The PDK used here is ASAP7 with modified .lib files: the timing, capacitance and power values were changed, while the .lef, .gds and wire RC files are unchanged. All results below are for the modified .lib, and differ from what the original PDK gives.

File: src/rtl/runway_pkg.sv
// Shared runway definitions: state encoding, default timing and counter sizing.
package runway_pkg;

    typedef enum logic [1:0] {
        RWY_FREE     = 2'b00,
        RWY_OCCUPIED = 2'b01,
        RWY_CLEARING = 2'b10,
        RWY_CLOSED   = 2'b11
    } rwy_state_t;

    localparam int OCC_CYCLES_DEF   = 12;
    localparam int CLEAR_CYCLES_DEF = 3;

    // Width that holds the longer of the two dwell times without wrapping.
    function automatic int cnt_width(input int occ, input int clr);
        int m;
        m = (occ > clr) ? occ : clr;
        return (m > 0) ? $clog2(m + 1) : 1;
    endfunction

endpackage

File: src/rtl/runway_slot.sv
// One runway: occupancy/clearance sequencer with a dwell counter and close handling.
//
//   state    | meaning
//   FREE     | idle, may be granted or closed
//   OCCUPIED | aircraft on runway for OCC_CYCLES cycles
//   CLEARING | post-occupancy clearance for CLEAR_CYCLES cycles
//   CLOSED   | held out of service while close is high
module runway_slot
    import runway_pkg::*;
#(
    parameter int OCC_CYCLES   = OCC_CYCLES_DEF,
    parameter int CLEAR_CYCLES = CLEAR_CYCLES_DEF
) (
    input  logic       clk,
    input  logic       rst,
    input  logic       i_grant,
    input  logic       i_close,
    output logic [1:0] o_state
);

    localparam int CNT_W = cnt_width(OCC_CYCLES, CLEAR_CYCLES);
    localparam logic [CNT_W-1:0] OCC_LAST = CNT_W'(OCC_CYCLES - 1);
    localparam logic [CNT_W-1:0] CLR_LAST = CNT_W'(CLEAR_CYCLES - 1);

    rwy_state_t       r_state;
    rwy_state_t       w_next_state;
    logic [CNT_W-1:0] r_cnt;
    logic [CNT_W-1:0] w_next_cnt;

    always_ff @(posedge clk) begin
        if (rst) begin
            r_state <= RWY_FREE;
            r_cnt   <= '0;
        end else begin
            r_state <= w_next_state;
            r_cnt   <= w_next_cnt;
        end
    end

    always_comb begin
        w_next_state = r_state;
        case (r_state)
            RWY_FREE: begin
                // Close wins over a same-edge grant; the arbiter never targets a closing runway.
                if (i_close)
                    w_next_state = RWY_CLOSED;
                else if (i_grant)
                    w_next_state = RWY_OCCUPIED;
            end
            RWY_OCCUPIED: begin
                if (r_cnt == OCC_LAST)
                    w_next_state = RWY_CLEARING;
            end
            RWY_CLEARING: begin
                if (r_cnt == CLR_LAST)
                    w_next_state = i_close ? RWY_CLOSED : RWY_FREE;
            end
            RWY_CLOSED: begin
                if (!i_close)
                    w_next_state = RWY_FREE;
            end
            default: w_next_state = RWY_FREE;
        endcase
    end

    // Counter restarts on every state entry and saturates rather than wrapping.
    always_comb begin
        w_next_cnt = r_cnt;
        if (w_next_state != r_state)
            w_next_cnt = '0;
        else if (((r_state == RWY_OCCUPIED) || (r_state == RWY_CLEARING)) && (r_cnt != '1))
            w_next_cnt = r_cnt + CNT_W'(1);
    end

    assign o_state = r_state;

endmodule

File: src/rtl/runway_scheduler.sv
// Two-runway scheduler: class-priority round-robin arbitration over N_REQ requesters.
module runway_scheduler
    import runway_pkg::*;
#(
    parameter int N_REQ        = 4,
    parameter int OCC_CYCLES   = OCC_CYCLES_DEF,
    parameter int CLEAR_CYCLES = CLEAR_CYCLES_DEF
) (
    input  logic             clk,
    input  logic             rst,
    input  logic [N_REQ-1:0] req,
    input  logic [N_REQ-1:0] land,
    input  logic [N_REQ-1:0] emerg,
    input  logic [1:0]       rwy_close,
    output logic [N_REQ-1:0] gnt,
    output logic             gnt_rwy,
    output logic [3:0]       rwy_state
);

    localparam int IDX_W = (N_REQ > 1) ? $clog2(N_REQ) : 1;

    logic [N_REQ-1:0] r_gnt;
    logic             r_gnt_rwy;
    logic [IDX_W-1:0] r_ptr;

    logic [1:0]       w_state_a;
    logic [1:0]       w_state_b;
    logic             w_avail_a;
    logic             w_avail_b;
    logic [N_REQ-1:0] w_elig;
    logic [N_REQ-1:0] w_cls_emerg;
    logic [N_REQ-1:0] w_cls_land;
    logic [N_REQ-1:0] w_cls_take;
    logic [N_REQ-1:0] w_cls_sel;
    logic             w_pick_found;
    logic [IDX_W-1:0] w_pick_idx;
    logic [N_REQ-1:0] w_gnt_vec;
    logic             w_do_grant;
    logic             w_grant_a;
    logic             w_grant_b;

    assign w_avail_a = (w_state_a == RWY_FREE) && !rwy_close[0];
    assign w_avail_b = (w_state_b == RWY_FREE) && !rwy_close[1];

    // A requester still showing its grant pulse is not re-considered this cycle.
    assign w_elig      = req & ~r_gnt;
    assign w_cls_emerg = w_elig & emerg;
    assign w_cls_land  = w_elig & ~emerg & land;
    assign w_cls_take  = w_elig & ~emerg & ~land;

    always_comb begin
        w_cls_sel = w_cls_take;
        if (|w_cls_emerg)
            w_cls_sel = w_cls_emerg;
        else if (|w_cls_land)
            w_cls_sel = w_cls_land;
    end

    always_comb begin : rr_pick
        logic [IDX_W:0] cand;
        cand         = '0;
        w_pick_found = 1'b0;
        w_pick_idx   = r_ptr;
        for (int k = 1; k <= N_REQ; k++) begin
            cand = {1'b0, r_ptr} + (IDX_W+1)'(k);
            if (cand >= (IDX_W+1)'(N_REQ))
                cand = cand - (IDX_W+1)'(N_REQ);
            if (!w_pick_found && w_cls_sel[cand[IDX_W-1:0]]) begin
                w_pick_found = 1'b1;
                w_pick_idx   = cand[IDX_W-1:0];
            end
        end
    end

    always_comb begin
        w_gnt_vec             = '0;
        w_gnt_vec[w_pick_idx] = 1'b1;
    end

    assign w_do_grant = (w_avail_a || w_avail_b) && w_pick_found;
    assign w_grant_a  = w_do_grant && w_avail_a;
    assign w_grant_b  = w_do_grant && !w_avail_a && w_avail_b;

    always_ff @(posedge clk) begin
        if (rst) begin
            r_gnt     <= '0;
            r_gnt_rwy <= 1'b0;
            r_ptr     <= IDX_W'(N_REQ - 1);
        end else begin
            r_gnt     <= w_do_grant ? w_gnt_vec : '0;
            r_gnt_rwy <= w_grant_b;
            if (w_do_grant)
                r_ptr <= w_pick_idx;
        end
    end

    runway_slot #(
        .OCC_CYCLES  (OCC_CYCLES),
        .CLEAR_CYCLES(CLEAR_CYCLES)
    ) u_slot_a (
        .clk    (clk),
        .rst    (rst),
        .i_grant(w_grant_a),
        .i_close(rwy_close[0]),
        .o_state(w_state_a)
    );

    runway_slot #(
        .OCC_CYCLES  (OCC_CYCLES),
        .CLEAR_CYCLES(CLEAR_CYCLES)
    ) u_slot_b (
        .clk    (clk),
        .rst    (rst),
        .i_grant(w_grant_b),
        .i_close(rwy_close[1]),
        .o_state(w_state_b)
    );

    assign gnt       = r_gnt;
    assign gnt_rwy   = r_gnt_rwy;
    assign rwy_state = {w_state_b, w_state_a};

endmodule

File: config.mk
export PLATFORM = asap7
export DESIGN_NAME = runway_scheduler
export DESIGN_NICKNAME = d
export VERILOG_FILES = /design/src/rtl/runway_pkg.sv /design/src/rtl/runway_slot.sv /design/src/rtl/runway_scheduler.sv
export SDC_FILE = /design/constraint.sdc
export NUM_CORES = 1
export LEC_CHECK = 0
export ABC_AREA = 1
export BUFFER_PORTS_ARGS = -buffer_cell BUFx2_ASAP7_75t_R
export CORE_AREA = 1.5 1.5 8.5 12.1
export CORNER = WC
export CTS_CLUSTER_SIZE = 24
export DETAILED_ROUTE_END_ITERATION = 16
export DIE_AREA = 0 0 10 13.6
export HOLD_SLACK_MARGIN = 6.0
export MAX_ROUTING_LAYER = M5
export PLACE_DENSITY = 0.57
export SLEW_MARGIN = 20
export SYNTH_ARGS = -nofsm -noshare
export SYNTH_HDL_FRONTEND = slang
export SYNTH_SLANG_ARGS = --single-unit
export WC_NLDM_LIB_FILES = /design/modified/asap7sc7p5t_AO_RVT_SS_nldm_211120.lib /design/modified/asap7sc7p5t_INVBUF_RVT_SS_nldm_220122.lib /design/modified/asap7sc7p5t_OA_RVT_SS_nldm_211120.lib /design/modified/asap7sc7p5t_SIMPLE_RVT_SS_nldm_211120.lib /design/modified/asap7sc7p5t_SEQ_RVT_SS_nldm_220123.lib
File: constraint.sdc
# times in ps, capacitances in fF
create_clock -name clk -period 410 [get_ports clk]
set_input_delay 41 -clock clk [delete_from_list [all_inputs] [get_ports clk]]
set_output_delay 41 -clock clk [all_outputs]
set_load 1 [all_outputs]
File: asap7_excerpts/config.mk
# From asap7/config.mk (excerpt)
# A value set with ?= is a default, which the design's own settings replace.
export DONT_USE_CELLS          = *x1p*_ASAP7* *xp*_ASAP7*
export DONT_USE_CELLS          += SDF* ICG*
export PLACE_DENSITY ?= 0.60
export MIN_ROUTING_LAYER       ?= M2
export MIN_CLK_ROUTING_LAYER   ?= M4
export MAX_ROUTING_LAYER       ?= M7
File: asap7_excerpts/tech.lef
# From asap7/lef/asap7_tech_1x_201209.lef (excerpt)
LAYER M2
  TYPE ROUTING ;
  DIRECTION HORIZONTAL ;
  WIDTH 0.018 ;
  PITCH 0.045 0.036 ;
END M2
LAYER M3
  TYPE ROUTING ;
  DIRECTION VERTICAL ;
  PITCH 0.036 ;
  WIDTH 0.018 ;
END M3
LAYER M4
  TYPE ROUTING ;
  DIRECTION HORIZONTAL ;
  PITCH 0.048 ;
  WIDTH 0.024 ;
END M4
LAYER M5
  TYPE ROUTING ;
  DIRECTION VERTICAL ;
  PITCH 0.048 ;
  WIDTH 0.024 ;
END M5
LAYER M6
  TYPE ROUTING ;
  DIRECTION HORIZONTAL ;
  PITCH 0.064 ;
  WIDTH 0.032 ;
END M6
LAYER M7
  TYPE ROUTING ;
  DIRECTION VERTICAL ;
  PITCH 0.064 ;
  WIDTH 0.032 ;
  TYPE ROUTING ;
  DIRECTION VERTICAL ;
END M7
# From asap7/lef/asap7sc7p5t_28_R_1x_220121a.lef (excerpt)
SITE asap7sc7p5t
  CLASS CORE ;
  SIZE 0.054 BY 0.270 ;
END asap7sc7p5t
File: asap7_excerpts/setRC.tcl
# From asap7/setRC.tcl (excerpt)
# Resistance in kohm and capacitance in fF, per um of wire. Final timing uses extracted values instead.
set_layer_rc -layer M2 -resistance 4.62311E-02 -capacitance 1.84542E-01
set_layer_rc -layer M3 -resistance 3.63251E-02 -capacitance 1.53955E-01
set_layer_rc -layer M4 -resistance 2.03083E-02 -capacitance 1.89434E-01
set_layer_rc -layer M5 -resistance 1.93005E-02 -capacitance 1.71593E-01
set_layer_rc -layer M6 -resistance 1.18619E-02 -capacitance 1.76146E-01
set_layer_rc -layer M7 -resistance 1.25311E-02 -capacitance 1.47030E-01
set_wire_rc -signal -resistance 3.23151E-02 -capacitance 1.73323E-01
set_wire_rc -clock -resistance 5.13971E-02 -capacitance 1.44549E-01
File: asap7_excerpts/modified/cells.lib
/* Modified .lib (not the original ASAP7 values) */
/* Excerpt of the modified library that the flow read. It holds, for a selection of cell families,
   the type with the most instances after synthesis of the first run. It also covers part of the
   worst setup path after synthesis of the first run. Some of that path's arcs have their delay
   table, with only the index points near the path's slews and loads. Of an arc's conditions, only
   those that set its delay on the path are kept. Further tables are examples, with their first few
   index points only. All files have the units and conditions of the first. Everything else is left
   out. */
/* /design/modified/asap7sc7p5t_AO_RVT_SS_nldm_211120.lib (modified) */
library (asap7sc7p5t_AO_RVT_SS_nldm_211120) {
  delay_model : table_lookup;
  capacitive_load_unit (1,ff);
  leakage_power_unit : "1pW";
  time_unit : "1ps";
  voltage_unit : "1V";
  nom_voltage : 0.63;
  lu_table_template (delay_template_7x7_x1) {
    variable_1 : input_net_transition;
    variable_2 : total_output_net_capacitance;
  }
  cell (AO21x1_ASAP7_75t_R) {
    area : 0.08748;
    leakage_power () {
      value : 1579.61;
    }
    pin (Y) {
      direction : output;
      function : "(A1 * A2) + (B)";
      timing () {
        related_pin : "A1";
        timing_sense : positive_unate;
        timing_type : combinational;
        cell_rise (delay_template_7x7_x1) {
          index_1 ("5, 10");
          index_2 ("0.72, 1.44");
          values ( \
            "18.1525, 22.0152", \
            "19.0814, 22.9464" \
          );
        }
      }
    }
    pin (A1) {
      direction : input;
      capacitance : 0.550521;
      rise_capacitance : 0.550521;
      fall_capacitance : 0.542554;
    }
    pin (A2) {
      direction : input;
      capacitance : 0.56523;
      rise_capacitance : 0.564975;
      fall_capacitance : 0.56523;
    }
    pin (B) {
      direction : input;
      capacitance : 0.566181;
      rise_capacitance : 0.562115;
      fall_capacitance : 0.566181;
    }
  }
}
/* /design/modified/asap7sc7p5t_INVBUF_RVT_SS_nldm_220122.lib (modified) */
library (asap7sc7p5t_INVBUF_RVT_SS_nldm_211120) {
  lu_table_template (delay_template_7x7_x1) {
    variable_1 : input_net_transition;
    variable_2 : total_output_net_capacitance;
  }
  power_lut_template (power_template_7x7_x1) {
    variable_1 : input_transition_time;
    variable_2 : total_output_net_capacitance;
  }
  cell (BUFx3_ASAP7_75t_R) {
    area : 0.08748;
    leakage_power () {
      value : 2149.93;
    }
    pin (Y) {
      direction : output;
      function : "A";
      timing () {
        related_pin : "A";
        timing_sense : positive_unate;
        timing_type : combinational;
        cell_rise (delay_template_7x7_x1) {
          index_1 ("5, 10, 20");
          index_2 ("1.44, 2.88, 5.76");
          values ( \
            "17.7221, 20.8176, 26.3044", \
            "19.1755, 22.2578, 27.7552", \
            "22.2573, 25.3192, 30.809" \
          );
        }
      }
    }
    pin (A) {
      direction : input;
      capacitance : 0.564199;
      rise_capacitance : 0.56415;
      fall_capacitance : 0.564199;
    }
  }
  cell (INVx1_ASAP7_75t_R) {
    area : 0.04374;
    leakage_power () {
      value : 848.59;
    }
    pin (Y) {
      direction : output;
      function : "!A";
      internal_power () {
        related_pin : "A";
        rise_power (power_template_7x7_x1) {
          index_1 ("5, 10");
          index_2 ("0.72, 1.44, 2.88");
          values ( \
            "0.137106, 0.139223, 0.140727", \
            "0.133187, 0.136204, 0.137977" \
          );
        }
      }
    }
    pin (A) {
      direction : input;
      capacitance : 0.526677;
      rise_capacitance : 0.526677;
      fall_capacitance : 0.526082;
    }
  }
  cell (INVx3_ASAP7_75t_R) {
    area : 0.0729;
    pin (Y) {
      direction : output;
      function : "!A";
      timing () {
        related_pin : "A";
        timing_sense : negative_unate;
        timing_type : combinational;
        cell_fall (delay_template_7x7_x1) {
          index_1 ("20, 40");
          index_2 ("1.44, 2.88");
          values ( \
            "9.20114, 11.7973", \
            "12.2686, 16.0043" \
          );
        }
      }
    }
    pin (A) {
      direction : input;
      capacitance : 1.49437;
      rise_capacitance : 1.49437;
      fall_capacitance : 1.49222;
    }
  }
}
/* /design/modified/asap7sc7p5t_OA_RVT_SS_nldm_211120.lib (modified) */
library (asap7sc7p5t_OA_RVT_SS_nldm_211120) {
  lu_table_template (delay_template_7x7_x1) {
    variable_1 : input_net_transition;
    variable_2 : total_output_net_capacitance;
  }
  cell (OAI21x1_ASAP7_75t_R) {
    area : 0.11664;
    leakage_power () {
      value : 1756.47;
    }
    pin (Y) {
      direction : output;
      function : "(!A1 * !A2) + (!B)";
      timing () {
        related_pin : "A2";
        timing_sense : negative_unate;
        timing_type : combinational;
        cell_fall (delay_template_7x7_x1) {
          index_1 ("5, 10, 20");
          index_2 ("1.44, 2.88");
          values ( \
            "9.33035, 13.5004", \
            "10.2681, 14.434", \
            "12.045, 16.1912" \
          );
        }
      }
    }
    pin (A1) {
      direction : input;
      capacitance : 1.06937;
      rise_capacitance : 1.06937;
      fall_capacitance : 1.05922;
    }
    pin (A2) {
      direction : input;
      capacitance : 0.909342;
      rise_capacitance : 0.909342;
      fall_capacitance : 0.907399;
    }
    pin (B) {
      direction : input;
      capacitance : 1.21426;
      rise_capacitance : 1.21331;
      fall_capacitance : 1.21426;
    }
  }
}
/* /design/modified/asap7sc7p5t_SIMPLE_RVT_SS_nldm_211120.lib (modified) */
library (asap7sc7p5t_SIMPLE_RVT_SS_nldm_211120) {
  lu_table_template (delay_template_7x7_x1) {
    variable_1 : input_net_transition;
    variable_2 : total_output_net_capacitance;
  }
  power_lut_template (power_template_7x7_x1) {
    variable_1 : input_transition_time;
    variable_2 : total_output_net_capacitance;
  }
  cell (AND2x2_ASAP7_75t_R) {
    area : 0.08748;
    leakage_power () {
      value : 1445.41;
    }
    pin (Y) {
      direction : output;
      function : "(A * B)";
      timing () {
        related_pin : "A";
        timing_sense : positive_unate;
        timing_type : combinational;
        cell_rise (delay_template_7x7_x1) {
          index_1 ("5, 10");
          index_2 ("1.44, 2.88");
          values ( \
            "25.7818, 30.9513", \
            "27.081, 32.2479" \
          );
        }
      }
    }
    pin (A) {
      direction : input;
      capacitance : 0.483296;
      rise_capacitance : 0.483296;
      fall_capacitance : 0.472126;
    }
    pin (B) {
      direction : input;
      capacitance : 0.529619;
      rise_capacitance : 0.529079;
      fall_capacitance : 0.529619;
    }
  }
  cell (NAND2x1_ASAP7_75t_R) {
    area : 0.08748;
    leakage_power () {
      value : 1019.9;
    }
    pin (Y) {
      direction : output;
      function : "(!A) + (!B)";
      internal_power () {
        related_pin : "B";
        rise_power (power_template_7x7_x1) {
          index_1 ("5, 10, 20");
          index_2 ("0.72, 1.44, 2.88");
          values ( \
            "0.196639, 0.20279, 0.207264", \
            "0.188563, 0.196265, 0.201599", \
            "0.182292, 0.186446, 0.194222" \
          );
        }
      }
    }
    pin (A) {
      direction : input;
      capacitance : 1.10988;
      rise_capacitance : 1.10988;
      fall_capacitance : 1.0709;
    }
    pin (B) {
      direction : input;
      capacitance : 1.10933;
      rise_capacitance : 1.10922;
      fall_capacitance : 1.10933;
    }
  }
  cell (NAND3x1_ASAP7_75t_R) {
    area : 0.16038;
    pin (Y) {
      direction : output;
      function : "(!A) + (!B) + (!C)";
      timing () {
        related_pin : "A";
        timing_sense : negative_unate;
        timing_type : combinational;
        cell_fall (delay_template_7x7_x1) {
          index_1 ("5, 10, 20, 40");
          index_2 ("0.72, 1.44");
          values ( \
            "5.25231, 6.94814", \
            "6.04126, 7.78665", \
            "7.52711, 9.38031", \
            "9.48509, 11.9926" \
          );
        }
      }
    }
    pin (A) {
      direction : input;
      capacitance : 1.44636;
      rise_capacitance : 1.44504;
      fall_capacitance : 1.44636;
    }
    pin (B) {
      direction : input;
      capacitance : 1.40533;
      rise_capacitance : 1.40533;
      fall_capacitance : 1.35271;
    }
    pin (C) {
      direction : input;
      capacitance : 1.34314;
      rise_capacitance : 1.34314;
      fall_capacitance : 1.28021;
    }
  }
  cell (NOR2x2_ASAP7_75t_R) {
    area : 0.1458;
    leakage_power () {
      value : 2407.5;
    }
    pin (Y) {
      direction : output;
      function : "(!A * !B)";
      timing () {
        related_pin : "A";
        timing_sense : negative_unate;
        timing_type : combinational;
        cell_rise (delay_template_7x7_x1) {
          index_1 ("5, 10");
          index_2 ("1.44, 2.88, 5.76");
          values ( \
            "12.4313, 16.6369, 24.9406", \
            "13.8764, 18.1112, 26.446" \
          );
        }
      }
    }
    pin (A) {
      direction : input;
      capacitance : 2.38937;
      rise_capacitance : 2.32127;
      fall_capacitance : 2.38937;
    }
    pin (B) {
      direction : input;
      capacitance : 2.54393;
      rise_capacitance : 2.54393;
      fall_capacitance : 2.5406;
    }
  }
  cell (OR3x1_ASAP7_75t_R) {
    area : 0.08748;
    leakage_power () {
      value : 1225.77;
    }
    pin (Y) {
      direction : output;
      function : "(A) + (B) + (C)";
      timing () {
        related_pin : "A";
        timing_sense : positive_unate;
        timing_type : combinational;
        cell_rise (delay_template_7x7_x1) {
          index_1 ("5, 10, 20");
          index_2 ("0.72, 1.44, 2.88");
          values ( \
            "14.6306, 18.3371, 25.4394", \
            "15.957, 19.6816, 26.8174", \
            "18.6021, 22.307, 29.3617" \
          );
        }
      }
    }
    pin (A) {
      direction : input;
      capacitance : 0.724916;
      rise_capacitance : 0.724916;
      fall_capacitance : 0.723939;
    }
    pin (B) {
      direction : input;
      capacitance : 0.674392;
      rise_capacitance : 0.665688;
      fall_capacitance : 0.674392;
    }
    pin (C) {
      direction : input;
      capacitance : 0.67508;
      rise_capacitance : 0.663287;
      fall_capacitance : 0.67508;
    }
  }
  cell (XOR2x2_ASAP7_75t_R) {
    area : 0.16038;
    leakage_power () {
      value : 3554.85;
    }
    pin (Y) {
      direction : output;
      function : "(A * !B) + (!A * B)";
      timing () {
        related_pin : "A";
        timing_sense : negative_unate;
        timing_type : combinational;
        when : "B";
        cell_rise (delay_template_7x7_x1) {
          index_1 ("10, 20");
          index_2 ("5.76, 11.52");
          values ( \
            "36.0046, 46.5343", \
            "37.8637, 48.3605" \
          );
        }
      }
    }
    pin (A) {
      direction : input;
      capacitance : 0.821837;
      rise_capacitance : 0.760002;
      fall_capacitance : 0.821837;
    }
    pin (B) {
      direction : input;
      capacitance : 0.874121;
      rise_capacitance : 0.874121;
      fall_capacitance : 0.866357;
    }
  }
}
/* /design/modified/asap7sc7p5t_SEQ_RVT_SS_nldm_220123.lib (modified) */
library (asap7sc7p5t_SEQ_RVT_SS_nldm_220123) {
  lu_table_template (delay_template_7x7) {
    variable_1 : input_net_transition;
    variable_2 : total_output_net_capacitance;
  }
  power_lut_template (passive_power_template_7x1) {
    variable_1 : input_transition_time;
  }
  cell (DFFHQNx1_ASAP7_75t_R) {
    area : 0.2916;
    leakage_power () {
      value : 4061.23;
    }
    pin (QN) {
      direction : output;
      function : "IQN";
      timing () {
        related_pin : "CLK";
        timing_sense : non_unate;
        timing_type : rising_edge;
        cell_fall (delay_template_7x7) {
          index_1 ("5, 10");
          index_2 ("1.44, 2.88, 5.76, 11.52");
          values ( \
            "54.076, 63.2306, 76.5583, 98.3976", \
            "55.3421, 64.5058, 77.8372, 99.673" \
          );
        }
      }
    }
    pin (CLK) {
      direction : input;
      capacitance : 0.455571;
      rise_capacitance : 0.455498;
      fall_capacitance : 0.455571;
      internal_power () {
        when : "(!D * !QN)";
        fall_power (passive_power_template_7x1) {
          index_1 ("5, 10");
          values ( \
            "0.708544, 0.705242" \
          );
        }
      }
    }
    pin (D) {
      direction : input;
      capacitance : 0.535221;
      rise_capacitance : 0.535221;
      fall_capacitance : 0.52903;
    }
    ff (IQN,IQNN) {
      clocked_on : "CLK";
      next_state : "!D";
    }
  }
}
The following results are with the modified .lib, not the original.
### Word level (Yosys, flattened, before mapping)

Index checks and enable logic that the tools add are counted.

| storage, ports and cells | value |
|---|---|
| register bits after elaboration | 19 |
| input port bits | 16 |
| output and inout bits | 9 |

| operators by class | value |
|---|---|
| add/sub/neg operators | 10 |
| reductions and logical operators | 28 |
| bitwise logic cells | 9 |
| mux-type cells | 38 |
| order comparisons | 10 |
| eq/ne operators | 14 |

Operators with widths:

| operator | number |
|---|---|
| 2-bit 2-to-1 mux | 20 |
| 4-bit AND | 5 |
| 2-bit one-hot mux with 4 select lines | 2 |
| 2-bit by 3-bit less-than comparator with 1-bit output, second input constant | 5 |
| 3-bit greater-or-equal comparator, second input constant | 4 |
| 1-bit logical AND | 12 |
| 4-bit NOT | 3 |
| 1-bit 2-to-1 mux | 9 |
| 4-bit by 1-bit adder with 4-bit output, second input constant | 2 |
| 1-bit binary-select mux with 2-bit select | 4 |
| 2-bit == test, second input constant | 4 |
| 4-bit by 2-bit == test with 1-bit output, second input constant | 2 |
| 4-bit == test, second input constant | 2 |
| 4-bit 2-to-1 mux | 2 |
| 4-bit inequality test, second input constant | 2 |
| 4-bit OR reduction | 2 |
| 2-bit by 1-bit subtractor with 2-bit output, second input constant | 4 |
| 2-bit by 2-bit adder with 3-bit output, second input constant | 2 |
| 1-bit logical NOT | 6 |
| 2-bit OR reduction | 3 |
| 2-bit by 1-bit == test with 1-bit output, second input constant | 2 |
| 2-bit logical NOT | 2 |
| 2-bit inequality test | 2 |
| 2-bit by 1-bit adder with 3-bit output, second input constant | 1 |
| 5 further kinds | 7 |

### Depth between registers and ports, before layout

Gate-level depths: netlist of the first run.

| depth | value |
|---|---|
| word-level depth | 27 |
| depth in mapped cells | 16 |

### Hierarchy

Synthesis of the first run repeated with hierarchy kept, for this count alone.

| second synthesis, totals | value |
|---|---|
| cells, all modules | 273 |
| area total of the unflattened synthesis | 32.440 um^2 |

Modules (own cells, without submodules):

| module | cells an instance | sequential area each (um^2) | area each (um^2) | times used |
|---|---|---|---|---|
| runway_slot | 70 | 1.750 | 8.515 | 2 |
| runway_scheduler | 133 | 2.041 | 15.411 | 1 |

### Least setup slack after synthesis of the first run

OpenSTA, ideal clock, no wires.

| timing | value |
|---|---|
| kind | register -> register |
| from | register r_gnt[1], in the netlist gnt[1] |
| to | register u_slot_a.r_cnt[0] |
| setup time | 18.5 ps |
| clock period less this slack | 301.9 ps |
| path buffers | 0 |
| cell stages (with the launch flop) | 16 |
| path slack | 108.1 ps |
| data arrival time | 283.4 ps |
| cells stage by stage | DFFHQNx1 NAND3x2 NAND2x1 INVx4 NAND3x1 INVx2 NAND2x2 NAND3x1 NAND2x2 NAND2x2 INVx3 NAND2x2 OAI21x1 XOR2x2 NAND3x1 INVx2 |

| on the way | value |
|---|---|
| word-level cells in the longest chain between the ends | 26 |
| elaborated cells between the ends (all ways) | 35 |
| those cells by class | eq/ne (1); mux (17); bitwise (6); reduce/logical (11) |

Ends and longest elaborated chain:

| element | line | RTL |
|---|---|---|
| start, declared | runway_scheduler.sv:22 | `logic [N_REQ-1:0] r_gnt;` |
| start signal, assigned | runway_scheduler.sv:90 | `r_gnt <= w_do_grant ? w_gnt_vec : '0;` |
| 4-bit NOT * | runway_scheduler.sv:46 | `assign w_elig = req & ~r_gnt;` |
| 4-bit AND * | runway_scheduler.sv:46 |  |
| 4-bit AND | runway_scheduler.sv:48, runway_scheduler.sv:49 |  |
| 4-bit AND | runway_scheduler.sv:48 | `assign w_cls_land = w_elig & ~emerg & land;` |
| 4-bit OR reduction | runway_scheduler.sv:55 | `else if (\|w_cls_land)` |
| 4-bit 2-to-1 mux | runway_scheduler.sv:55 |  |
| 4-bit 2-to-1 mux * | runway_scheduler.sv:53 | `if (\|w_cls_emerg)` |
| 1-bit binary-select mux with 2-bit select | runway_scheduler.sv:68 | `if (!w_pick_found && w_cls_sel[cand[IDX_W-1:0]]) begin` |
| [... 10 more ...] | n/a |  |
| 1-bit 2-to-1 mux * | runway_scheduler.sv:68 |  |
| 1-bit logical AND * | runway_scheduler.sv:80 | `assign w_do_grant = (w_avail_a \|\| w_avail_b) && w_pick_found;` |
| 1-bit logical AND * | runway_scheduler.sv:81 | `assign w_grant_a = w_do_grant && w_avail_a;` |
| 2-bit 2-to-1 mux * | runway_slot.sv:47 | `else if (i_grant)` |
| 2-bit 2-to-1 mux * | runway_slot.sv:45 | `if (i_close)` |
| 2-bit one-hot mux with 4 select lines * | runway_slot.sv:42 | `case (r_state)` |
| 2-bit inequality test * | runway_slot.sv:69 | `if (w_next_state != r_state)` |
| 2-bit OR reduction (no source line) * | n/a |  |
| end signal, assigned | runway_slot.sv:36 | `r_cnt <= w_next_cnt;` |
| end, declared | runway_slot.sv:27 | `logic [CNT_W-1:0] r_cnt;` |

Mark *: on every way between the ends. The rest lies on a longest branch, timed or not. The select of a mux whose other input is x is not followed.
A chain may end at the register's enable or synchronous reset.

### Final worst setup path of the first run

| timing | value |
|---|---|
| from | register r_gnt[0], in the netlist gnt[0] |
| to | register u_slot_a.r_cnt[2] |

Same word-level chain as after synthesis.

### The excerpt's cells in the synthesized netlist of the first run

Instances and area:

| cell | number | total area (um^2) |
|---|---|---|
| INVx1 | 48 | 2.100 |
| NAND2x1 | 46 | 4.024 |
| NAND3x1 | 31 | 4.972 |
| DFFHQNx1 | 19 | 5.540 |
| OAI21x1 | 11 | 1.283 |
| AO21x1 | 10 | 0.875 |
| OR3x1 | 9 | 0.787 |
| XOR2x2 | 6 | 0.962 |
| BUFx3 | 3 | 0.262 |
| INVx3 | 3 | 0.219 |
| AND2x2 | 2 | 0.175 |
| NOR2x2 | 1 | 0.146 |
| types not in the excerpt (16) | 57 | 6.794 |
| total | 246 | 28.139 |

### Cell delays on the worst setup path before layout of the first run

OpenSTA, ideal clock, no wires.

| start of the path | value |
|---|---|
| kind | register -> register |
| clock arrival at the launching flip-flop | 0.0 ps |

Arcs:

| cell | pins | transitions | input slew (ps) | fanout | output load (fF) | cell delay (ps) |
|---|---|---|---|---|---|---|
| DFFHQNx1 | CLK to QN | rise to fall | 0.0 | 3 | 4.56 | 69.7 |
| NAND3x2 | A to Y | fall to rise | 49.4 | 4 | 4.91 | 22.1 |
| NAND2x1 | A to Y | rise to fall | 28.9 | 1 | 1.97 | 12.0 |
| INVx4 | A to Y | fall to rise | 14.1 | 4 | 5.78 | 14.2 |
| NAND3x1 | A to Y | rise to fall | 19.8 | 1 | 1.01 | 8.2 |
| INVx2 | A to Y | fall to rise | 10.0 | 1 | 2.29 | 11.3 |
| NAND2x2 | B to Y | rise to fall | 15.6 | 2 | 2.89 | 8.5 |
| NAND3x1 | A to Y | fall to rise | 10.9 | 2 | 3.70 | 19.2 |
| NAND2x2 | B to Y | rise to fall | 38.0 | 2 | 3.40 | 12.6 |
| NAND2x2 | B to Y | fall to rise | 14.2 | 3 | 5.52 | 15.5 |
| INVx3 | A to Y | rise to fall | 26.3 | 1 | 2.08 | 11.5 |
| NAND2x2 | A to Y | fall to rise | 11.3 | 3 | 3.46 | 12.6 |
| OAI21x1 | A2 to Y | rise to fall | 18.6 | 2 | 1.46 | 11.9 |
| XOR2x2 | A to Y | fall to rise | 18.5 | 4 | 5.78 | 37.6 |
| NAND3x1 | A to Y | rise to fall | 27.2 | 1 | 1.01 | 9.1 |
| INVx2 | A to Y | fall to rise | 13.2 | 1 | 0.54 | 7.4 |

| end of the path | value |
|---|---|
| data arrival time | 283.4 ps |
| data required time | 391.5 ps |
| path slack | 108.1 ps |

The following results are with the modified .lib, not the original.
==> impl_metrics.json, run 1 <==
{
  "outcome": "complete, no violations",
  "ys_top_cells_by_count": "INVx1, NAND2x1, NAND3x1, DFFHQNx1, INVx2",
  "ff2ff_setup_slack_ps": 89,
  "worst_hold_slack_ps": 16.0,
  "layout_setup_ws_ps": 89.4,
  "cp.required_ps": 455,
  "cts_tree": "built",
  "clk_latency_ps": 57,
  "core_sq_um": 71.5,
  "ys_seq_area_frac": 0.197,
  "synth_top_area_frac": 0.197,
  "grt_max_degree": 12,
  "yosys.area.top_type": "DFFHQNx1",
  "cts_buffer_depth": 2,
  "cp-end-kind": "flip-flop",
  "drc_errors": 0,
  "grt_pass1_wl_um": 770,
  "critPathMaxFanout": 4,
  "synth_seq_cells": 19,
  "slew_viol_final": 0,
  "rows": 38,
  "grt_usage": 0.0561,
  "hold_start": "rst",
  "dr.pass1.iters": 3,
  "maxCapViolations": 0,
  "num-fill-cells": 387,
  "reg2reg_depth": 15,
  "ff_latch_area_sq_um": 5.54,
  "syn_inst": 246,
  "p_sw_w": 0.000137,
  "cpPeakStageDelay_ps": 83,
  "post_cts_resized": 0,
  "die_area_sq_um": 136,
  "p_leak_nw": 321,
  "antenna_cells": 0,
  "area_delta_synth_final_pct": 13.5,
  "r2r-start": "gnt[0]",
  "post-route-period-util": 0.782,
  "h-tree-depth": 1,
  "internal-power_w": 0.000171,
  "power_frac_seq": 0.301,
  "synth.avg_cell_area_sq_um": 0.114,
  "dpl_worst_slack_ps": 90.2,
  "yosys.cell_count.top_type": "INVx1",
  "relSlewSlack": 0.754,
  "cp_cell_sequence": "NAND3x2 -> NAND2x1 -> INVx4 -> NAND3x1 -> INVx2 -> NAND2x2 -> NAND3x1 -> NAND2x2 -> NAND2x2 -> INVx3 -> NAND2x2 -> OAI21x1 -> XOR2x2 -> NAND3x1 -> INVx2",
  "worstReg2RegEnd": "u_slot_a.r_cnt[2]",
  "wl_um": 448,
  "initial_core_util": 0.394,
  "final_nets": 286,
  "ios": 25,
  "via_per_inst": 5.08,
  "final_hold_viol_count": 0,
  "ys_top_cells_by_area": "DFFHQNx1, NAND3x1, NAND2x1, INVx1, NAND2x2",
  "setup_viol": 0,
  "drt.antenna.violating_nets": 0,
  "synth_warnings": 1,
  "ys_dominant_reg_cell": "DFFHQNx1",
  "root_buffer": "BUFx2",
  "cpMostUsedCell": "NAND2x2",
  "clockPowerShare": 0.075,
  "async_flop_share": 0,
  "p_per_area_mw_per_mm2": 9680,
  "io_buffers": 24,
  "path_class": "reg2reg",
  "max_freq_mhz": 3120,
  "cp-start-kind": "flip-flop",
  "critPathArrivalTime_ps": 365,
  "wl_per_cell_um": 1.30,
  "hold_buffers": 0,
  "path_clk_slew_ps": 47,
  "hold_path_end": "r_ptr[0]",
  "hold_class": "in2reg",
  "swShare": 0.444,
  "min_period_ps": 321,
  "syn_nets": 262,
  "hpwl_um": 399,
  "cts_setup_buffers": 0,
  "die-width_um": 10,
  "drt_iter0_drc": 23,
  "slowest_stage": "DFFHQNx1",
  "p_comb_frac": 0.624,
  "tns_ps": 0,
  "total_power_w": 0.000309,
  "synth_area_sq_um": 28.1,
  "whs_path_depth": 3,
  "grt_pass1_vias": 1834,
  "fin_skew_ps": 5.26,
  "place.gp.congestion": 0.561,
  "vias": 1752,
  "drive_gt1_frac": 0.301,
  "numCtsBuffers": 3,
  "synth_cell_types": 28,
  "die_h_um": 13.6,
  "multi_input_area_sq_um": 18.6,
  "max-vdd-ir-drop_v": 0.00207,
  "clock-sinks": 19,
  "tightest_slew_ps": 78.8,
  "overflow": 0,
  "rsz0062_at_grt": "no"
}
==> logic make-up (layout without fill, tap and decap cells) <==
kind of cell	count (synthesis)	after routing	synth area share
AO/OA/AOI/OAI	34	34	0.133
AND/OR/NAND/NOR	110	110	0.484
buffers and inverters	75	98	0.140
XOR/XNOR	8	8	0.0456
flip-flops	19	19	0.197
==> cells in the final DEF, fill, tap and decap left out, drive strengths merged, types with 3 or more instances in the layout <==
master | netlist | layout
BUF | 6 | 28
OAI21 | 11 | 11
DFFHQN | 19 | 19
XOR2 | 6 | 6
AO21 | 10 | 10
INV | 69 | 70
OR2 | 3 | 3
NAND3 | 36 | 36
AND2 | 3 | 3
NAND2 | 56 | 56
OR3 | 9 | 9
AOI21 | 8 | 8
==> power by group through the flow <==
stage | clock (W) | sequential (W) | combinational (W)
2_1_floorplan | 0 | 0.0000919 | 0.000180
3_3_place_gp | 0 | 0.0000961 | 0.000194
3_5_place_dp | 0 | 0.0000962 | 0.000194
4_1_cts | 0.0000241 | 0.0000931 | 0.000195
5_1_grt | 0.0000255 | 0.0000938 | 0.000202
6_report | 0.0000233 | 0.0000930 | 0.000193
==> critical path, delay by kind of cell (launching register included) <==
kind                   cells  cell delay [ps]
buffers and inverters      4               46
AND/OR/NAND/NOR            9              125
flip-flops                 1               83
AO/OA/AOI/OAI              1               12
XOR/XNOR                   1               38
==> state kept, by name, summed over array words and instances (netlist names) <==
name              count
gnt                   4
gnt_rwy               1
u_slot_a.o_state      2
u_slot_b.o_state      2
r_ptr                 2
u_slot_b.r_cnt        4
u_slot_a.r_cnt        4
==> cell type report <==
cell class | count | area share
clock buffer | 3 | 0.00685
inverter | 69 | 0.106
sequential | 19 | 0.174
clock inverter | 1 | 0.00228
tap | 76 | 0.0694
timing repair buffer | 25 | 0.0575
multi-input combinational | 152 | 0.584
==> how the worst max path moves through the flow <==
| stage | start | slack [ps] | cells after the start | endpoint |
|---|---|---|---|---|
| finish | gnt[0] | 89 | 15 | u_slot_a.r_cnt[2] |
| global route | gnt[0] | 76 | 15 | u_slot_a.r_cnt[0] |
| CTS | gnt[0] | 88 | 15 | u_slot_a.r_cnt[2] |
| detailed placement | gnt[1] | 90 | 15 | u_slot_a.r_cnt[2] |
| global placement | gnt[1] | 92 | 15 | u_slot_a.r_cnt[3] |
| floorplan | gnt[1] | 108 | 15 | u_slot_a.r_cnt[0] |
==> per-stage QoR <==
stage	util	instances	cell area, sq um
after floorplan	-	246	28.1
after global placement	0.443	341	31.6
after detailed placement	0.443	341	31.6
after CTS	0.447	345	31.9
after global routing	0.447	345	31.9
final	0.447	345	31.9
==> layer usage <==
| layer | track usage | wire length [um] |
|---|---|---|
| M7 | - | 0 |
| M5 | 0.0148 | 20 |
| M4 | 0.00931 | 14 |
| M2 | 0.0756 | 155 |
| M6 | - | 0 |
| M3 | 0.105 | 258 |
Note: power is estimated with default switching activity, not from simulation.
==> inputs of run 2 (changes only) <==
==> constraint.sdc (replaced) <==
# times in ps, capacitances in fF
create_clock -name clk -period 310 [get_ports clk]
set_input_delay 31 -clock clk [delete_from_list [all_inputs] [get_ports clk]]
set_output_delay 31 -clock clk [all_outputs]
set_load 1 [all_outputs]
The following results are with the modified .lib, not the original.
==> run 2 against run 1 <==
  * Worst hold slack worse by 6.1 ps
  * Clock power is 31% higher
  * Power is 43% higher
  * Clock skew is 0.25 ps lower
  * Wire length is 4.7% higher
  * Via count is 3.7% higher
  * Critical path depth is 2 lower
  * Fmax is 3.5% higher
  * Non-clock buffer count is 19 higher
  * Combinational power is 50% higher
  * Die area stayed put
  * Largest cell class unchanged
  * Largest power group unchanged
==> impl_metrics.json, run 2 (synthesis results as in run 1) <==
{
  "cpMostUsedCell": "NAND2x2",
  "cp_cell_sequence": "NAND2x1 -> OAI22x1 -> OAI21x1 -> NAND2x2 -> NAND3x1 -> NAND2x2 -> NAND2x2 -> INVx3 -> NAND2x2 -> OAI21x1 -> XOR2x2 -> NAND3x1 -> INVx2",
  "root_buffer": "BUFx2",
  "drive_gt1_frac": 0.354,
  "die-width_um": 10,
  "cpPeakStageDelay_ps": 82,
  "core_sq_um": 71.5,
  "final_nets": 305,
  "final_hold_viol_count": 0,
  "rows": 38,
  "area_delta_synth_final_pct": 20.8,
  "numCtsBuffers": 3,
  "die_area_sq_um": 136,
  "setup_viol": 0,
  "relSlewSlack": 0.754,
  "via_per_inst": 4.99,
  "path_buf_inv": 2,
  "drt.antenna.violating_nets": 0,
  "overflow": 0,
  "p_per_area_mw_per_mm2": 13000,
  "cts_tree": "built",
  "mostFrequentLayoutCells": "INVx1, NAND2x1, NAND3x1",
  "post-route-period-util": 1.00,
  "whs_path_depth": 3,
  "wl_per_cell_um": 1.29,
  "fin_skew_ps": 5.01,
  "max-vdd-ir-drop_v": 0.00281,
  "drc_errors": 0,
  "ios": 25,
  "vias": 1816,
  "critPathMaxFanout": 4,
  "grt_pass1_vias": 1885,
  "critPathArrivalTime_ps": 352,
  "reg2reg_depth": 13,
  "min_period_ps": 310,
  "grt_max_degree": 11,
  "die_h_um": 13.6,
  "antenna_cells": 0,
  "max_freq_mhz": 3230,
  "instances_no_fill": 364,
  "final_common_cell": "INVx1",
  "cp_num_cells": 13,
  "layout_setup_ws_ps": 0.127,
  "critPathTopFamily": "simple AND/OR/NAND/NOR gates",
  "dpl_worst_slack_ps": -0.949,
  "clk_latency_ps": 55,
  "cp-end-kind": "flip-flop",
  "path_clk_slew_ps": 43,
  "cp.required_ps": 352,
  "drt_iter0_drc": 46,
  "cp-start-kind": "flip-flop",
  "slew_viol_final": 0,
  "placedCellCount": 357,
  "wl_um": 469,
  "place.gp.congestion": 0.559,
  "dr.pass1.iters": 3,
  "path_class": "reg2reg",
  "initial_core_util": 0.394,
  "slowest_stage": "DFFHQNx1",
  "p_leak_nw": 351,
  "hold_class": "in2reg",
  "maxCapViolations": 0,
  "grt_usage": 0.0580,
  "io_buffers": 24,
  "num-fill-cells": 397,
  "rsz0062_at_grt": "yes",
  "cts_buffer_depth": 2,
  "outcome": "complete, no violations",
  "clock-sinks": 19,
  "tightest_slew_ps": 78.8,
  "h-tree-depth": 1,
  "grt_pass1_wl_um": 801,
  "hpwl_um": 417
}
## run 2: timing repair
action | CTS | global route
setup buffers | 1 | 2
gates cloned | 0 | 0
setup endpoints to repair | 8 | 14
hold buffers | 0 | 0
pin swaps | 10 | 10
gates resized for setup | 1 | 4
## run 2: through the flow
step	hold slack (ps)	TNS, ps	power (W)	cell area [sq um]	util
after floorplan	67.6	0	0.000360	28.1	-
after global placement	73.4	-1.16	0.000404	33.2	0.464
after detailed placement	73.8	-2.43	0.000405	33.2	0.464
after CTS	7.53	-1.99	0.000435	33.7	0.471
after global routing	8.31	-131	0.000458	34.0	0.476
final	9.96	0	0.000442	34.0	0.476
## run 2: per-layer routing
layer | up-vias | GRT usage | wire length, um
M5 | 0 | 0.0136 | 20
M6 | 0 | - | 0
M3 | 33 | 0.111 | 276
M4 | 18 | 0.00961 | 16
M7 | - | - | 0
M2 | 938 | 0.0772 | 156
M1 | 827 | - | -
## run 2: worst paths after layout
check	start	end	slack, ps
worst min-delay path	rst	r_ptr[0]	10
worst max-delay path	gnt[0]	u_slot_a.r_cnt[2]	0.1
worst max register to register	gnt[0]	u_slot_a.r_cnt[2]	0.1
worst min register to register	u_slot_b.r_cnt[3]	u_slot_b.r_cnt[3]	87
## run 2: cell type report
type	count	area [sq um]	area share
timing repair buffer	44	3.73	0.110
clock buffer	4	0.292	0.00858
sequential	19	5.54	0.163
inverter	69	3.43	0.101
tap	76	2.22	0.0652
multi-input combinational	152	18.8	0.553
## run 2: worst register-to-register path: cells and delay by family (launching register included)
family / cells / stage delay (ps)
AO/OA/AOI/OAI: 3 / 58
XOR/XNOR: 1 / 37
buffers and inverters: 2 / 20
flip-flops: 1 / 82
AND/OR/NAND/NOR: 7 / 100
## run 2: power by group
group / leakage [nW] / total (W) / switching, W / internal (W)
Clock: 2.87 / 0.0000306 / 0.0000177 / 0.0000129
Sequential: 66.8 / 0.000122 / 0.0000120 / 0.000110
Combinational: 281 / 0.000289 / 0.000156 / 0.000133
Total: 351 / 0.000442 / 0.000186 / 0.000255
==> inputs of run 3 (changes only) <==
--- a/config.mk
+++ b/config.mk
@@ -7,6 +7,8 @@
 export LEC_CHECK = 0
 export ABC_AREA = 1
 export BUFFER_PORTS_ARGS = -buffer_cell BUFx2_ASAP7_75t_R
+export CELL_PAD_IN_SITES_DETAIL_PLACEMENT = 1
+export CELL_PAD_IN_SITES_GLOBAL_PLACEMENT = 1
 export CORE_AREA = 1.5 1.5 8.5 12.1
 export CORNER = WC
 export CTS_CLUSTER_SIZE = 24
@@ -14,7 +16,7 @@
 export DIE_AREA = 0 0 10 13.6
 export HOLD_SLACK_MARGIN = 6.0
 export MAX_ROUTING_LAYER = M5
-export PLACE_DENSITY = 0.57
+export PLACE_DENSITY = 0.7
 export SLEW_MARGIN = 20
 export SYNTH_ARGS = -nofsm -noshare
 export SYNTH_HDL_FRONTEND = slang
The following results are with the modified .lib, not the original.
==> run 3 against run 2 <==
  * The flow now finishes with violations (negative setup slack)
  * Sequential share of layout area is essentially flat
  * Critical path depth is the same
  * Clock skew up 2.5 ps
  * Cell count fell by 0.27%
  * First-iteration DRC count down 46%
  * Final area grew 0.21%
  * Critical path type unchanged
  * Largest power group unchanged
==> impl_metrics.json, run 3 (synthesis results as in run 1) <==
{
  "outcome": "finished, violations left",
  "failed_checks": "negative setup slack",
  "fin_skew_ps": 7.47,
  "tightest_slew_ps": 84.9,
  "cp-start-kind": "flip-flop",
  "hold_class": "in2reg",
  "maxCapViolations": 0,
  "drt.antenna.violating_nets": 0,
  "rows": 38,
  "placedCellCount": 356,
  "cpPeakStageDelay_ps": 83,
  "via_per_inst": 5.15,
  "vias": 1868,
  "die_h_um": 13.6,
  "critPathMaxFanout": 4,
  "h-tree-depth": 1,
  "die_area_sq_um": 136,
  "hpwl_um": 450,
  "wl_m4_um": 16,
  "cp_cell_sequence": "NAND2x1 -> OAI22x1 -> OAI21x1 -> NAND2x2 -> NAND3x1 -> NAND2x2 -> NAND2x2 -> INVx3 -> NAND2x2 -> OAI21x1 -> XOR2x2 -> NAND3x1 -> INVx2",
  "final_common_cell": "INVx1",
  "multi_input_area_sq_um": 19.0,
  "drt_iter0_drc": 25,
  "max_freq_mhz": 3200,
  "final_nets": 304,
  "clock-sinks": 19,
  "drc_errors": 0,
  "max-vdd-ir-drop_v": 0.00337,
  "num-fill-cells": 532,
  "fin_area_sq_um": 34.1,
  "post-route-period-util": 1.01,
  "min_period_ps": 313,
  "core_sq_um": 71.5,
  "rsz0062_at_grt": "yes",
  "setup_viol": 4,
  "slew_viol_final": 0,
  "antenna_cells": 0,
  "grt_usage": 0.0622,
  "cp.required_ps": 355,
  "numCtsBuffers": 3,
  "slowest_stage": "DFFHQNx1",
  "critPathTopFamily": "simple AND/OR/NAND/NOR gates",
  "cts_buffer_depth": 2,
  "dr.pass1.iters": 2,
  "clk_latency_ps": 60,
  "wl_m2_um": 165,
  "instances_no_fill": 363,
  "drive_gt1_frac": 0.359,
  "area_delta_synth_final_pct": 21.0,
  "path_buf_inv": 2,
  "initial_core_util": 0.394,
  "place.gp.congestion": 0.573,
  "final_hold_viol_count": 0,
  "path_class": "reg2reg",
  "wl_per_cell_um": 1.40,
  "relSlewSlack": 0.735,
  "ff_latch_area_sq_um": 5.54,
  "cpMostUsedCell": "NAND2x2",
  "grt_max_degree": 13,
  "ios": 25,
  "place_area_sq_um": 33.0,
  "die-width_um": 10,
  "layout_setup_ws_ps": -2.84,
  "total_power_w": 0.000446,
  "cts_tree": "built",
  "cp-end-kind": "flip-flop",
  "grt_pass1_wl_um": 849,
  "mostFrequentLayoutCells": "INVx1, NAND2x1, NAND3x1, BUFx2, DFFHQNx1",
  "wl_um": 508,
  "overflow": 0,
  "wl_m3_um": 305,
  "root_buffer": "BUFx2",
  "worst_hold_slack_ps": 23.7,
  "critPathArrivalTime_ps": 358,
  "p_per_area_mw_per_mm2": 13100,
  "io_buffers": 24,
  "grt_pass1_vias": 2009,
  "path_clk_slew_ps": 52,
  "p_leak_nw": 350
}
-- run 3: stage by stage --
stage	setup TNS, ps	worst slack, ps	util
CTS	-19.4	-5.50	0.470
finish	-8.08	-2.84	0.477
global placement	0	0.0501	0.461
detailed placement	-21.2	-3.23	0.461
floorplan	0	8.08	-
global route	-170	-17.9	0.477
-- run 3: worst paths after layout --
path	startpoint	to	slack [ps]	depth (start not counted)
max	gnt[0]	u_slot_a.r_cnt[3]	-3	13
min	rst	r_ptr[1]	24	4
max reg2reg	gnt[0]	u_slot_a.r_cnt[3]	-3	13
min reg2reg	u_slot_b.r_cnt[3]	u_slot_b.r_cnt[3]	87	4
-- run 3: timing repair --
| action | 4_1_cts | 5_1_grt |
|---|---|---|
| hold endpoints to repair | 2 | 0 |
| pin swaps | 11 | 16 |
| hold buffers | 1 | 0 |
| gates cloned | 0 | 0 |
| gates resized for setup | 1 | 6 |
| endpoints found under the setup margin | 10 | 14 |
| setup buffers | 1 | 1 |
-- run 3: cell type report --
cell class,instances,share of cell area
Tap cell,76,0.0651
Inverter,69,0.101
Sequential cell,19,0.163
Multi-Input combinational cell,152,0.559
Timing Repair Buffer,43,0.103
Clock buffer,3,0.00642
Clock inverter,1,0.00300
-- run 3: power breakdown --
| group | switching, W | internal, W | total, W |
|---|---|---|---|
| Combinational | 0.000159 | 0.000132 | 0.000292 |
| Clock | 0.0000209 | 0.0000123 | 0.0000332 |
| Sequential | 0.0000111 | 0.000110 | 0.000121 |
-- run 3: per-layer routing --
layer,share of wire,up-vias,GRT usage
M1,-,823,-
M2,0.32,988,0.0774
M3,0.60,39,0.123
M4,0.031,18,0.00961
M5,0.039,0,0.0154
M6,0,0,-
M7,0,-,-
-- run 3: worst reg2reg max path, stage by stage (launching register included) --
cell and delay (ps):
DFFHQNx1 83, NAND2x1 19, OAI22x1 22, OAI21x1 23, NAND2x2 13, NAND3x1 16
NAND2x2 12, NAND2x2 16, INVx3 12, NAND2x2 13, OAI21x1 13, XOR2x2 39
NAND3x1 11, INVx2 8
